File: src/rtl/sha256_msg_schedule.sv
// rtl/sha256_msg_schedule.sv - SHA-256 message schedule (W) generator
// Sliding 16-word window; emits one W[t] per step, cross-checked against the round counter.
module sha256_msg_schedule #(
  parameter int NUM_ROUNDS = 64,
  parameter bit CHECK_SYNC = 1'b1
) (
  input  logic         clk_i,
  input  logic         n_rst_i,
  input  logic         load_i,
  input  logic [511:0] block_in_i,
  input  logic         step_i,
  input  logic         clear_i,
  input  logic [6:0]   round_idx_i,
  output logic [31:0]  w_out_o,
  output logic         w_valid_o,
  output logic [6:0]   t_idx_o,
  output logic         done_o,
  output logic         sync_err_o
);

  typedef enum logic [1:0] {S_IDLE, S_ACTIVE, S_DONE} state_e;

  localparam logic [6:0] LAST_T = 7'(NUM_ROUNDS - 1);

  state_e      state_q, state_d;
  logic [31:0] win_q [16];
  logic [31:0] win_d [16];
  logic [6:0]  t_idx_q, t_idx_d;
  logic        sync_err_q, sync_err_d;
  logic        is_active, adv;

  function automatic logic [31:0] sig0(input logic [31:0] x);
    return {x[6:0], x[31:7]} ^ {x[17:0], x[31:18]} ^ {3'b000, x[31:3]};
  endfunction

  function automatic logic [31:0] sig1(input logic [31:0] x);
    return {x[16:0], x[31:17]} ^ {x[18:0], x[31:19]} ^ {10'b0, x[31:10]};
  endfunction

  assign is_active = (state_q == S_ACTIVE);
  // The final word stays on w_out; the terminal step only moves the FSM to DONE.
  assign adv       = is_active && step_i && !load_i && (t_idx_q != LAST_T);

  always_ff @(posedge clk_i) begin
    if (!n_rst_i) begin
      state_q <= S_IDLE;
    end else begin
      state_q <= state_d;
    end
  end

  always_comb begin
    state_d = state_q;
    unique case (state_q)
      S_IDLE:   if (load_i) state_d = S_ACTIVE;
      S_ACTIVE: begin
        if (load_i) state_d = S_ACTIVE;
        else if (step_i && (t_idx_q == LAST_T)) state_d = S_DONE;
      end
      S_DONE: begin
        if (load_i) state_d = S_ACTIVE;
        else if (clear_i) state_d = S_IDLE;
      end
      default:  state_d = S_IDLE;
    endcase
  end

  always_comb begin
    w_valid_o = (state_q == S_ACTIVE);
    done_o    = (state_q == S_DONE);
  end

  always_comb begin
    win_d   = win_q;
    t_idx_d = t_idx_q;
    if (load_i) begin
      for (int i = 0; i < 16; i++) begin
        win_d[i] = block_in_i[511-32*i -: 32];
      end
      t_idx_d = 7'd0;
    end else if (adv) begin
      for (int i = 0; i < 15; i++) begin
        win_d[i] = win_q[i+1];
      end
      win_d[15] = sig1(win_q[14]) + win_q[9] + sig0(win_q[1]) + win_q[0];
      t_idx_d   = t_idx_q + 7'd1;
    end
  end

  always_comb begin
    sync_err_d = sync_err_q;
    if (CHECK_SYNC && is_active && step_i && (round_idx_i != t_idx_q)) begin
      sync_err_d = 1'b1;
    end
  end

  always_ff @(posedge clk_i) begin
    if (!n_rst_i) begin
      for (int i = 0; i < 16; i++) begin
        win_q[i] <= 32'd0;
      end
      t_idx_q    <= 7'd0;
      sync_err_q <= 1'b0;
    end else begin
      win_q      <= win_d;
      t_idx_q    <= t_idx_d;
      sync_err_q <= sync_err_d;
    end
  end

  assign w_out_o    = win_q[0];
  assign t_idx_o    = t_idx_q;
  assign sync_err_o = CHECK_SYNC ? sync_err_q : 1'b0;

endmodule

File: config.mk
export PLATFORM = ihp-sg13g2
export DESIGN_NAME = sha256_msg_schedule
export DESIGN_NICKNAME = d
export VERILOG_FILES = /design/src/rtl/sha256_msg_schedule.sv
export SDC_FILE = /design/constraint.sdc
export NUM_CORES = 1
export LEC_CHECK = 0
export ABC_AREA = 1
export CAP_MARGIN = 5
export CORE_UTILIZATION = 30
export DETAILED_ROUTE_END_ITERATION = 16
export DONT_BUFFER_PORTS = 1
export SYNTH_ARGS = -nofsm -noshare
export SYNTH_HDL_FRONTEND = slang
export SYNTH_SLANG_ARGS = --single-unit
File: constraint.sdc
create_clock -name clk_i -period 4.4 [get_ports clk_i]
set_clock_uncertainty 0.2 [all_clocks]
set_input_delay 0.44 -clock clk_i [delete_from_list [all_inputs] [get_ports clk_i]]
set_output_delay 0.44 -clock clk_i [all_outputs]
set_load 0.01 [all_outputs]
==> results of run 1 <==
## worst max-delay path, delay by kind of cell, from the launching register on
kind | cells | cell delay, ns
and+or+nand+nor | 42 | 2.54
xor gates and xnor gates | 4 | 0.69
DFF | 1 | 0.27
AOI/OAI and AO/OA | 2 | 0.15
## metrics by stage
step | instances | cell area [sq um] | total power, uW | hold slack [ns] | utilization
6_report | 4726 | 64750 | 15010 | 0.02817 | 0.3467
2_1_floorplan | 4621 | 60260 | 9215 | 0.07135 | -
4_1_cts | 4722 | 64680 | 14990 | 0.003417 | 0.3463
3_3_place_gp | 4620 | 60230 | 10070 | 0.08322 | 0.3224
3_5_place_dp | 4620 | 60230 | 10120 | 0.08660 | 0.3224
5_1_grt | 4726 | 64750 | 15560 | 0.001862 | 0.3467
## kinds of logic (layout without fill, tap and decap cells)
family	count (synthesis)	count (layout)	synth area share
muxes	30	30	0.009638
buffers and inverters	920	1025	0.1044
DFF	522	522	0.4528
other	1	522	0.0001285
and+or+nand+nor	770	770	0.1057
xor gates and xnor gates	277	277	0.07119
AOI/OAI and AO/OA	1580	1580	0.2561
## synthesized netlist by cell type, types with 9 or more instances
| master | number | share of area |
|---|---|---|
| o21ai_1 | 988 | 0.16 |
| nand2_1 | 574 | 0.074 |
| a21oi_1 | 557 | 0.089 |
| inv_1 | 549 | 0.053 |
| dfrbpq_1 | 522 | 0.45 |
| buf_1 | 354 | 0.045 |
| xnor2_1 | 163 | 0.042 |
| xor2_1 | 114 | 0.029 |
| nand2_2 | 50 | 0.0096 |
| nor2_1 | 46 | 0.0059 |
| nand2b_1 | 34 | 0.0055 |
| mux2_1 | 30 | 0.0096 |
| a21o_1 | 29 | 0.0065 |
| nand3_1 | 19 | 0.0031 |
| nor2b_1 | 17 | 0.0027 |
| and2_1 | 15 | 0.0024 |
| buf_8 | 9 | 0.0038 |
| nor3_1 | 9 | 0.0014 |
## power by group through the flow
stage                     registers (uW)  logic [uW]  clock network (uW)
after floorplan                     7050        2160                   0
after global routing                7140        3340                5090
after detailed placement            7160        2960                   0
after global placement              7150        2920                   0
final                               7110        3030                4870
after CTS                           7110        2980                4900
## timing repair
| action | CTS | global route |
|---|---|---|
| endpoints found under the setup margin | 0 | 0 |
| hold buffers | 2 | 3 |
| hold endpoints to repair | 2 | 5 |
## final timing paths
path / slack, ns / depth (start not counted) / from / endpoint
max: 0.44 / 48 / w_out_o[2] / win_q[31]
min: 0.03 / 2 / n_rst_i / win_q[321]
max reg2reg: 0.44 / 48 / w_out_o[2] / win_q[31]
min reg2reg: 0.09 / 2 / win_q[427] / win_q[427]
## flip-flops by register name, indices dropped and copies added (netlist names)
name and count:
win_q 480, t_idx_o 7, state_q 2, w_out_o 32, sync_err_o 1
## metal layers
metal	vias up	wire length (microns)	GRT usage
Metal1	14390	-	-
Metal2	12940	83330	0.2267
Metal3	723	81030	0.1672
Metal4	10	6364	0.003448
Metal5	-	142	0
## final cells by class
cell class,instances,area [sq um],share of cell area
clock buffer,97,4400,0.06795
clock inverter,3,21.77,0.0003362
inverter,550,2996,0.04626
multi-input combinational,2657,25000,0.3860
sequential,522,25570,0.3949
tie,522,3788,0.05851
timing repair buffer,375,2977,0.04598
==> impl_metrics.ini, run 1 <==
[status]
status = complete, but fails checks
violations = fanout limit

[global_route]
grt_pass1_wl_microns = 234100
grt_antenna_before_repair = 1
overflow = 0
first_global_vias = 27690
grt_max_degree = 485
gr-usage-all-layers = 0.09809

[detailed_routing]
drc = 0
via_per_inst = 5.938
drt_wl_total_microns = 170900
drtIter0Drc = 1862
wl_per_cell_microns = 36.16
drt-pass1-iter-count = 5
antenna_left = 0
vias = 28060

[final_layout]
nets = 5235
final_cell_mix = o21ai_1 (988), nand2_1 (574), a21oi_1 (557)
area.growth.synth_to_final_pct = 14.66
fillers = 12250
final_common_cell = o21ai_1
num_antenna_cells = 0
final_layout_size_suffix_gt1_frac = 0.03745

[cts]
htreeDepth = 4
root_buffer = buf_16
clkLatencyLatePin_ns = 0.35
cts_resized = 0
cts_buffers = 83
cts_setup_buffers = 0
clkTransAtPathRegs_ns = 0.03
clock_path_buffers = 3
cts_tree = done
tritoncts_num_sinks = 522

[timing]
drv_fanout = 2
fin_crit_sh = 0.8991
rsz0062_at_grt = false
period_needed_ns = 3.956
setup_viol = 0
finalSetupTns_ns = 0
setup_ws_ns = 0.4441
slew_violations = 0
fmax_mhz = 252.8
hold_viol_final = 0
worst_pin_slew_ns = 0.9480
slew_headroom = 0.6219

[die]
fp.dieH_microns = 468.9
n_tap_cell = 0
coreArea_sq_um = 186800
io_pins = 566
die_width_microns = 468.9
rows = 114
dieArea_sq_um = 219800
initial_core_util = 0.3024

[worst_setup_path]
cpMostUsedCell = nand2_2
endpoint_kind = flip-flop
cp_slowest_cell = dfrbpq_1
path_max_fanout = 3
start_kind = flip-flop
cp.required_ns = 4.42
worstPathArrival_ns = 3.97
crit_type = reg2reg
cpPeakStageDelay_ns = 0.27

[synthesis]
synthCells = 4100
ys_ff_latch = 522
synth_seq_area_share = 0.4528
synth_ff_type = dfrbpq_1
yosys.cell_types.count = 30
syn_area_per_cell_sq_um = 13.77
netlist_area_sq_um = 56480
yosys_warnings = 1

[pwr]
switching_share = 0.2533
clkPwrFrac = 0.324
leakage_uw = 7.912
pwr-share-comb = 0.202
power_switching_uw = 3801
power_frac_seq = 0.474
p_per_area_nw_per_um2 = 231.7
intPower_uw = 11200
ir_worst_vdd_mv = 17.84

[hold_path]
min-delay-path-class = in2reg

[placement]
pre_cts_ws_ns = 0.4993
portBuffers = 0
place.gp.congestion = 0.6134
dp_hpwl_microns = 143400

[job]
maxCapViolations = 0
No activity file was read; power rests on OpenSTA's default activity.
==> run 2, diff against run 1 <==
--- a/config.mk
+++ b/config.mk
@@ -5,7 +5,6 @@
 export SDC_FILE = /design/constraint.sdc
 export NUM_CORES = 1
 export LEC_CHECK = 0
-export ABC_AREA = 1
 export CAP_MARGIN = 5
 export CORE_UTILIZATION = 30
 export DETAILED_ROUTE_END_ITERATION = 16
==> constraint.sdc (replaced) <==
create_clock -name clk_i -period 3.25 [get_ports clk_i]
set_clock_uncertainty 0.2 [all_clocks]
set_input_delay 0.325 -clock clk_i [delete_from_list [all_inputs] [get_ports clk_i]]
set_output_delay 0.325 -clock clk_i [all_outputs]
set_load 0.01 [all_outputs]
==> run 2 against run 1 <==
  * Via count increased by 17%
  * Count of clock-buffer cells in the layout rose by 1
  * Critical endpoint is now win_q[25]
  * Die area rose by 3.0%
  * Clock power grew 36%
  * Register-to-register slack got worse by 0.34 ns
  * Synthesized area rose by 3.2%
  * The flow still finishes with violations (fanout limit)
  * Critical path depth decreased by 28
  * Critical path type unchanged
==> impl_metrics.ini, run 2 <==
[pwr]
intPower_uw = 14800
power_switching_uw = 4208
clkPwrFrac = 0.348
pwr-share-comb = 0.162
ir_worst_vdd_mv = 15.15
power_frac_seq = 0.491
p_per_area_nw_per_um2 = 250.9
switching_share = 0.2213
leakage_uw = 7.754

[final_layout]
seqCellArea_sq_um = 25590
final_common_cell = a21oi_1
final_cell_mix = a21oi_1 (1070), nand2_1 (1052), nor2_1 (594)
nets = 6068
largest_register = win_q
largest_register_ffs = 480
final_layout_size_suffix_gt1_frac = 0.02969
fillers = 12180
final_cells = 5559
area.growth.synth_to_final_pct = 30.03
multi_input_area_sq_um = 29020
fin_area_sq_um = 75790

[status]
status = complete, but fails checks
violations = fanout limit

[detailed_routing]
wl_per_cell_microns = 34.54
via_per_inst = 5.921
drtIter0Drc = 2268
drc = 0
antenna_left = 0
wl_metal3_microns = 90610
vias = 32920
wl_metal4_microns = 10360
wl_metal2_microns = 90410
drt-pass1-iter-count = 5
drt_wl_total_microns = 192000

[global_route]
overflow = 0
first_global_vias = 32040
grt_antenna_before_repair = 6
gr-usage-all-layers = 0.1066
grt_max_degree = 17
grt_pass1_wl_microns = 266400

[worst_setup_path]
reg2reg_from = win_q[35]
cpPeakStageDelay_ns = 0.24
r2r_cells = 20
reg2reg_to = win_q[25]
timing.critical_path.to = win_q[25]
crit_type = reg2reg
endpoint_kind = flip-flop
cp_slowest_cell = dfrbpq_1
cp.required_ns = 3.27
ff2ff_setup_slack_ns = 0.11
path_max_fanout = 6
worstPathArrival_ns = 3.16
path_buf_inv = 4
crit_chain = xnor2_1, xnor2_1, xnor2_1, xnor2_1, xnor2_1, buf_1, buf_1, mux2_1, a22oi_1, nor3_1, o21ai_1, a22oi_1, buf_2, buf_2, o21ai_1, o21ai_1, and2_1, o21ai_1, mux2_1, a21oi_1
crit_family = XOR/XNOR gates
crit_cells = 20
crit_start = win_q[35]
start_kind = flip-flop
cpMostUsedCell = xnor2_1

[job]
maxCapViolations = 0

[synthesis]
synth_common_cells = a21oi_1 (1073), nand2_1 (1053), nor2_1 (597), dfrbpq_1 (522), buf_1 (441)
netlist_top_cells_area = dfrbpq_1 (44%), a21oi_1 (17%), nand2_1 (13%)
netlist_area_sq_um = 58280
synth_top_area_share = 0.4388
synth_seq_area_share = 0.4388
syn_area_per_cell_sq_um = 13.50
synth.most_common_cell = a21oi_1
synthCells = 4317
yosys_warnings = 1
ys_ff_latch = 522
yosys.cell_types.count = 35
yosys.area.top_type = dfrbpq_1
synth_ff_type = dfrbpq_1

[timing]
slew_violations = 0
finalSetupTns_ns = 0
setup_viol = 0
fin_crit_sh = 0.9674
hold_viol_final = 0
period_needed_ns = 3.144
worst_pin_slew_ns = 0.5192
slew_headroom = 0.7929
rsz0062_at_grt = true
fmax_mhz = 318.1
drv_fanout = 1

[placement]
place.gp.congestion = 0.5694
dp.cells = 4905
dp_hpwl_microns = 159500
portBuffers = 0
postPlaceCellArea_sq_um = 62530

[cts]
root_buffer = buf_16
tritoncts_num_sinks = 522
clkTransAtPathRegs_ns = 0.02
cts_tree = done
clock_path_buffers = 3
htreeDepth = 4
clkLatencyLatePin_ns = 0.35
cts_buffers = 83

[die]
coreArea_sq_um = 193000
initial_core_util = 0.3020
dieArea_sq_um = 226400
fp.dieH_microns = 475.8
io_pins = 566
die_width_microns = 475.8
n_tap_cell = 0
rows = 116

[hold_path]
min-delay-path-class = in2reg
-- run 2: cell types whose count changed after synthesis, moves of 50 or more --
cell     before   now
nand2_2      50     0
xnor2_1     163   241
xor2_1      114    59
o21ai_1     988    89
a21oi_1     557  1073
buf_1       354   441
nand2_1     574  1053
nor2_1       46   597
inv_1       549    18
-- run 2: power groups by stage --
| stage | clock [uW] | combinational (uW) | sequential, uW |
|---|---|---|---|
| final | 6610 | 3070 | 9330 |
| after global routing | 6890 | 3340 | 9360 |
| after CTS | 6640 | 2940 | 9330 |
| after detailed placement | 0 | 2470 | 9400 |
| after global placement | 0 | 2430 | 9390 |
| after floorplan | 0 | 1940 | 9250 |
-- run 2: timing repair --
item / 4_1_cts / 5_1_grt
hold buffers: 518 / 0
gates resized for setup: 0 / 19
setup endpoints to repair: 0 / 13
setup buffers: 0 / 33
hold endpoints to repair: 522 / 0
-- run 2: how the worst min path moves through the flow --
stage                     cells past startpoint  startpoint  slack (ns)          to
after detailed placement                      1  state_q[1]        0.12  state_q[0]
after floorplan                               1  state_q[1]        0.09  state_q[0]
after global placement                        1  state_q[1]        0.12  state_q[0]
after global routing                          4      load_i        0.03  win_q[426]
after CTS                                     4      load_i        0.05  win_q[426]
final                                         4      load_i        0.12  win_q[426]
-- run 2: metrics by stage --
stage / util / worst slack (ns) / total power (uW) / hold slack (ns)
5_1_grt: 0.3926 / -0.07674 / 19590 / 0.03385
4_1_cts: 0.3908 / 0.02457 / 18900 / 0.05055
3_3_place_gp: 0.3240 / 0.05941 / 11820 / 0.1174
3_5_place_dp: 0.3240 / 0.03177 / 11870 / 0.1211
6_report: 0.3927 / 0.1061 / 19010 / 0.1197
2_1_floorplan: - / 0.2948 / 11190 / 0.08910
-- run 2: metal layers --
metal   share of wire  global-route usage
Metal2           0.47              0.2446
Metal3           0.47              0.1814
Metal4          0.054            0.005024
Metal5         0.0034           0.0009231
-- run 2: kinds of logic (layout without fill, tap and decap cells) --
logic type,Yosys count,count (layout),synth area share
flip-flops,522,522,0.4388
multiplexers,5,5,0.001557
buffers and inverters,484,1203,0.06376
AO/OA/AOI/OAI,1209,1209,0.1913
AND/OR/NAND/NOR,1796,1796,0.2298
XOR/XNOR,300,300,0.07472
other,1,524,0.0001245
-- run 2: area by class of cell --
cell class              instances  share of cell area
multi-input cells            3310              0.3829
repair buffers               1087              0.1694
tie cells                     522             0.04999
flip-flops and latches        522              0.3376
inverters                      18            0.001293
clock buffers                  98             0.05866
diodes                          2           0.0001436
-- run 2: worst min-delay path: cells and delay by family --
| kind | cells | cell delay, ns |
|---|---|---|
| AO/OA/AOI/OAI | 1 | 0.08 |
| AND/OR/NAND/NOR | 1 | 0.03 |
| buffers and inverters | 2 | 0.19 |
==> run 3, diff against run 2 <==
--- a/config.mk
+++ b/config.mk
@@ -5,10 +5,12 @@
 export SDC_FILE = /design/constraint.sdc
 export NUM_CORES = 1
 export LEC_CHECK = 0
+export ABC_CLOCK_PERIOD_IN_PS = 3250
 export CAP_MARGIN = 5
-export CORE_UTILIZATION = 30
+export CORE_UTILIZATION = 55
 export DETAILED_ROUTE_END_ITERATION = 16
 export DONT_BUFFER_PORTS = 1
+export PLACE_DENSITY = 0.76
 export SYNTH_ARGS = -nofsm -noshare
 export SYNTH_HDL_FRONTEND = slang
 export SYNTH_SLANG_ARGS = --single-unit
==> run 3 against run 2 <==
  * The run ends with fanout limit, slew limit unresolved
  * Setup slack better by 0.013 ns
  * Via count up 1.8%
  * Non-clock buffer count down 178
  * Count of clock-buffer cells in the layout unchanged
  * Sequential share of layout area up 0.64 points
  * Die area down 43%
  * Total power down 0.55%
  * Combinational power down 1%
  * First-iteration DRC count up 24%
  * Worst hold slack worse by 0.10 ns
  * Global-route usage up 6.6 points
  * Wire length down 7.3%
==> impl_metrics.ini, run 3 (synthesis gave the netlist of run 2 again) <==
[status]
status = complete, but fails checks
violations = fanout limit, slew limit

[pwr]
switching_share = 0.2155
p_per_area_nw_per_um2 = 254.3
p_total_uw = 18910
power_switching_uw = 4074
power_frac_seq = 0.493
ir_worst_vdd_mv = 5.549
clkPwrFrac = 0.347
leakage_uw = 2.416
intPower_uw = 14830
pwr-share-comb = 0.160

[cts]
root_buffer = buf_16
cts_tree = done
tritoncts_num_sinks = 522
clkLatencyLatePin_ns = 0.35
cts_buffers = 83
clkTransAtPathRegs_ns = 0.03
htreeDepth = 4
clock_path_buffers = 3

[worst_setup_path]
cp.required_ns = 3.25
r2r_cells = 19
endpoint_kind = flip-flop
crit_type = reg2reg
start_kind = flip-flop
path_max_fanout = 4
worstPathArrival_ns = 3.14

[timing]
finalSetupTns_ns = 0
hold_viol_final = 0
rsz0062_at_grt = true
slew_headroom = -0.3187
slew_violations = 480
whs_ns = 0.01940
setup_viol = 0
worst_pin_slew_ns = 3.306
fin_crit_sh = 0.9634
fmax_mhz = 319.4
period_needed_ns = 3.131
drv_fanout = 1

[placement]
postPlaceCellArea_sq_um = 61090
portBuffers = 0
place.gp.congestion = 0.6148
dp_hpwl_microns = 129700

[die]
dieArea_sq_um = 130000
io_pins = 566
n_tap_cell = 0
die_width_microns = 360.5
fp.dieH_microns = 360.5
coreArea_sq_um = 104400
rows = 85
initial_core_util = 0.5582

[final_layout]
final_common_cell = a21oi_1
nets = 5890
final_cell_mix = a21oi_1 (1070), nand2_1 (1053), nor2_1 (596)
area.growth.synth_to_final_pct = 27.57
fin_area_sq_um = 74350
num_antenna_cells = 0
final_layout_size_suffix_gt1_frac = 0.02714
largest_register = win_q
largest_register_ffs = 480

[global_route]
grt_pass1_wl_microns = 253400
grt_max_degree = 1003
first_global_vias = 31600
use_metal2 = 0.3975
grt_antenna_before_repair = 0
gr-max-usage-layer = Metal2
overflow = 0
gr-usage-all-layers = 0.1724
use_metal4 = 0.009339
use_metal3 = 0.2910

[detailed_routing]
vias = 33500
via_per_inst = 6.228
antenna_left = 0
wl_per_cell_microns = 33.10
drc = 0
drtIter0Drc = 2818
drt_wl_total_microns = 178100
drt-pass1-iter-count = 5

[job]
maxCapViolations = 0

[hold_path]
hold_depth = 2
min-delay-path-class = in2reg
## run 3: worst paths after layout
| path | endpoint | slack, ns | from |
|---|---|---|---|
| worst max-delay path | win_q[31] | 0.12 | win_q[58] |
| worst min-delay path | w_out_o[27] | 0.02 | load_i |
| worst max register to register | win_q[31] | 0.12 | win_q[58] |
| worst min register to register | win_q[31] | 0.14 | win_q[31] |
## run 3: layout make-up
cell class / count / area [sq um]
multi-input combinational: 3310 / 29010
timing repair buffer: 909 / 11430
fill: 4693 / 30060
tie: 522 / 3788
clock buffer: 98 / 4445
inverter: 18 / 97.98
sequential: 522 / 25580
## run 3: per-stage QoR
| step | instances | setup WS [ns] | util |
|---|---|---|---|
| CTS | 5334 | 0.03488 | 0.7086 |
| global route | 5379 | -0.08832 | 0.7121 |
| floorplan | 4838 | 0.2948 | - |
| finish | 5379 | 0.1189 | 0.7121 |
| detailed placement | 4718 | 0.05244 | 0.5851 |
| global placement | 4718 | 0.1234 | 0.5851 |
## run 3: layer usage
metal | vias up | routed length, microns
Metal5 | - | 763
Metal2 | 15490 | 79100
Metal1 | 16030 | -
Metal4 | 57 | 13610
Metal3 | 1927 | 84590
## run 3: timing repair
item,4_1_cts,5_1_grt
hold buffers,517,0
setup buffers,1,42
pin swaps,1,35
resized for setup,0,12
endpoints found under the setup margin,1,17
endpoints found under the hold margin,522,0
## run 3: power groups by stage
| stage | combinational, uW | sequential, uW | clock (uW) |
|---|---|---|---|
| 6_report | 3030 | 9320 | 6560 |
| 5_1_grt | 3240 | 9340 | 6770 |
| 4_1_cts | 2800 | 9310 | 6500 |
| 3_5_place_dp | 2340 | 9380 | 0 |
| 3_3_place_gp | 2300 | 9370 | 0 |
| 2_1_floorplan | 1940 | 9250 | 0 |
## run 3: critical path: stages, from the launching register on
cell	delay, ns
dfrbpq_1	0.24
buf_2	0.12
xnor2_1	0.09
xnor2_1	0.15
o21ai_1	0.19
a21oi_1	0.11
o21ai_1	0.19
xnor2_1	0.15
nor3_1	0.15
and3_1	0.16
nor2b_2	0.12
o21ai_1	0.08
a22oi_1	0.10
buf_2	0.13
a221oi_1	0.09
or3_1	0.20
and2_2	0.11
a221oi_1	0.17
xnor2_1	0.11
a221oi_1	0.15
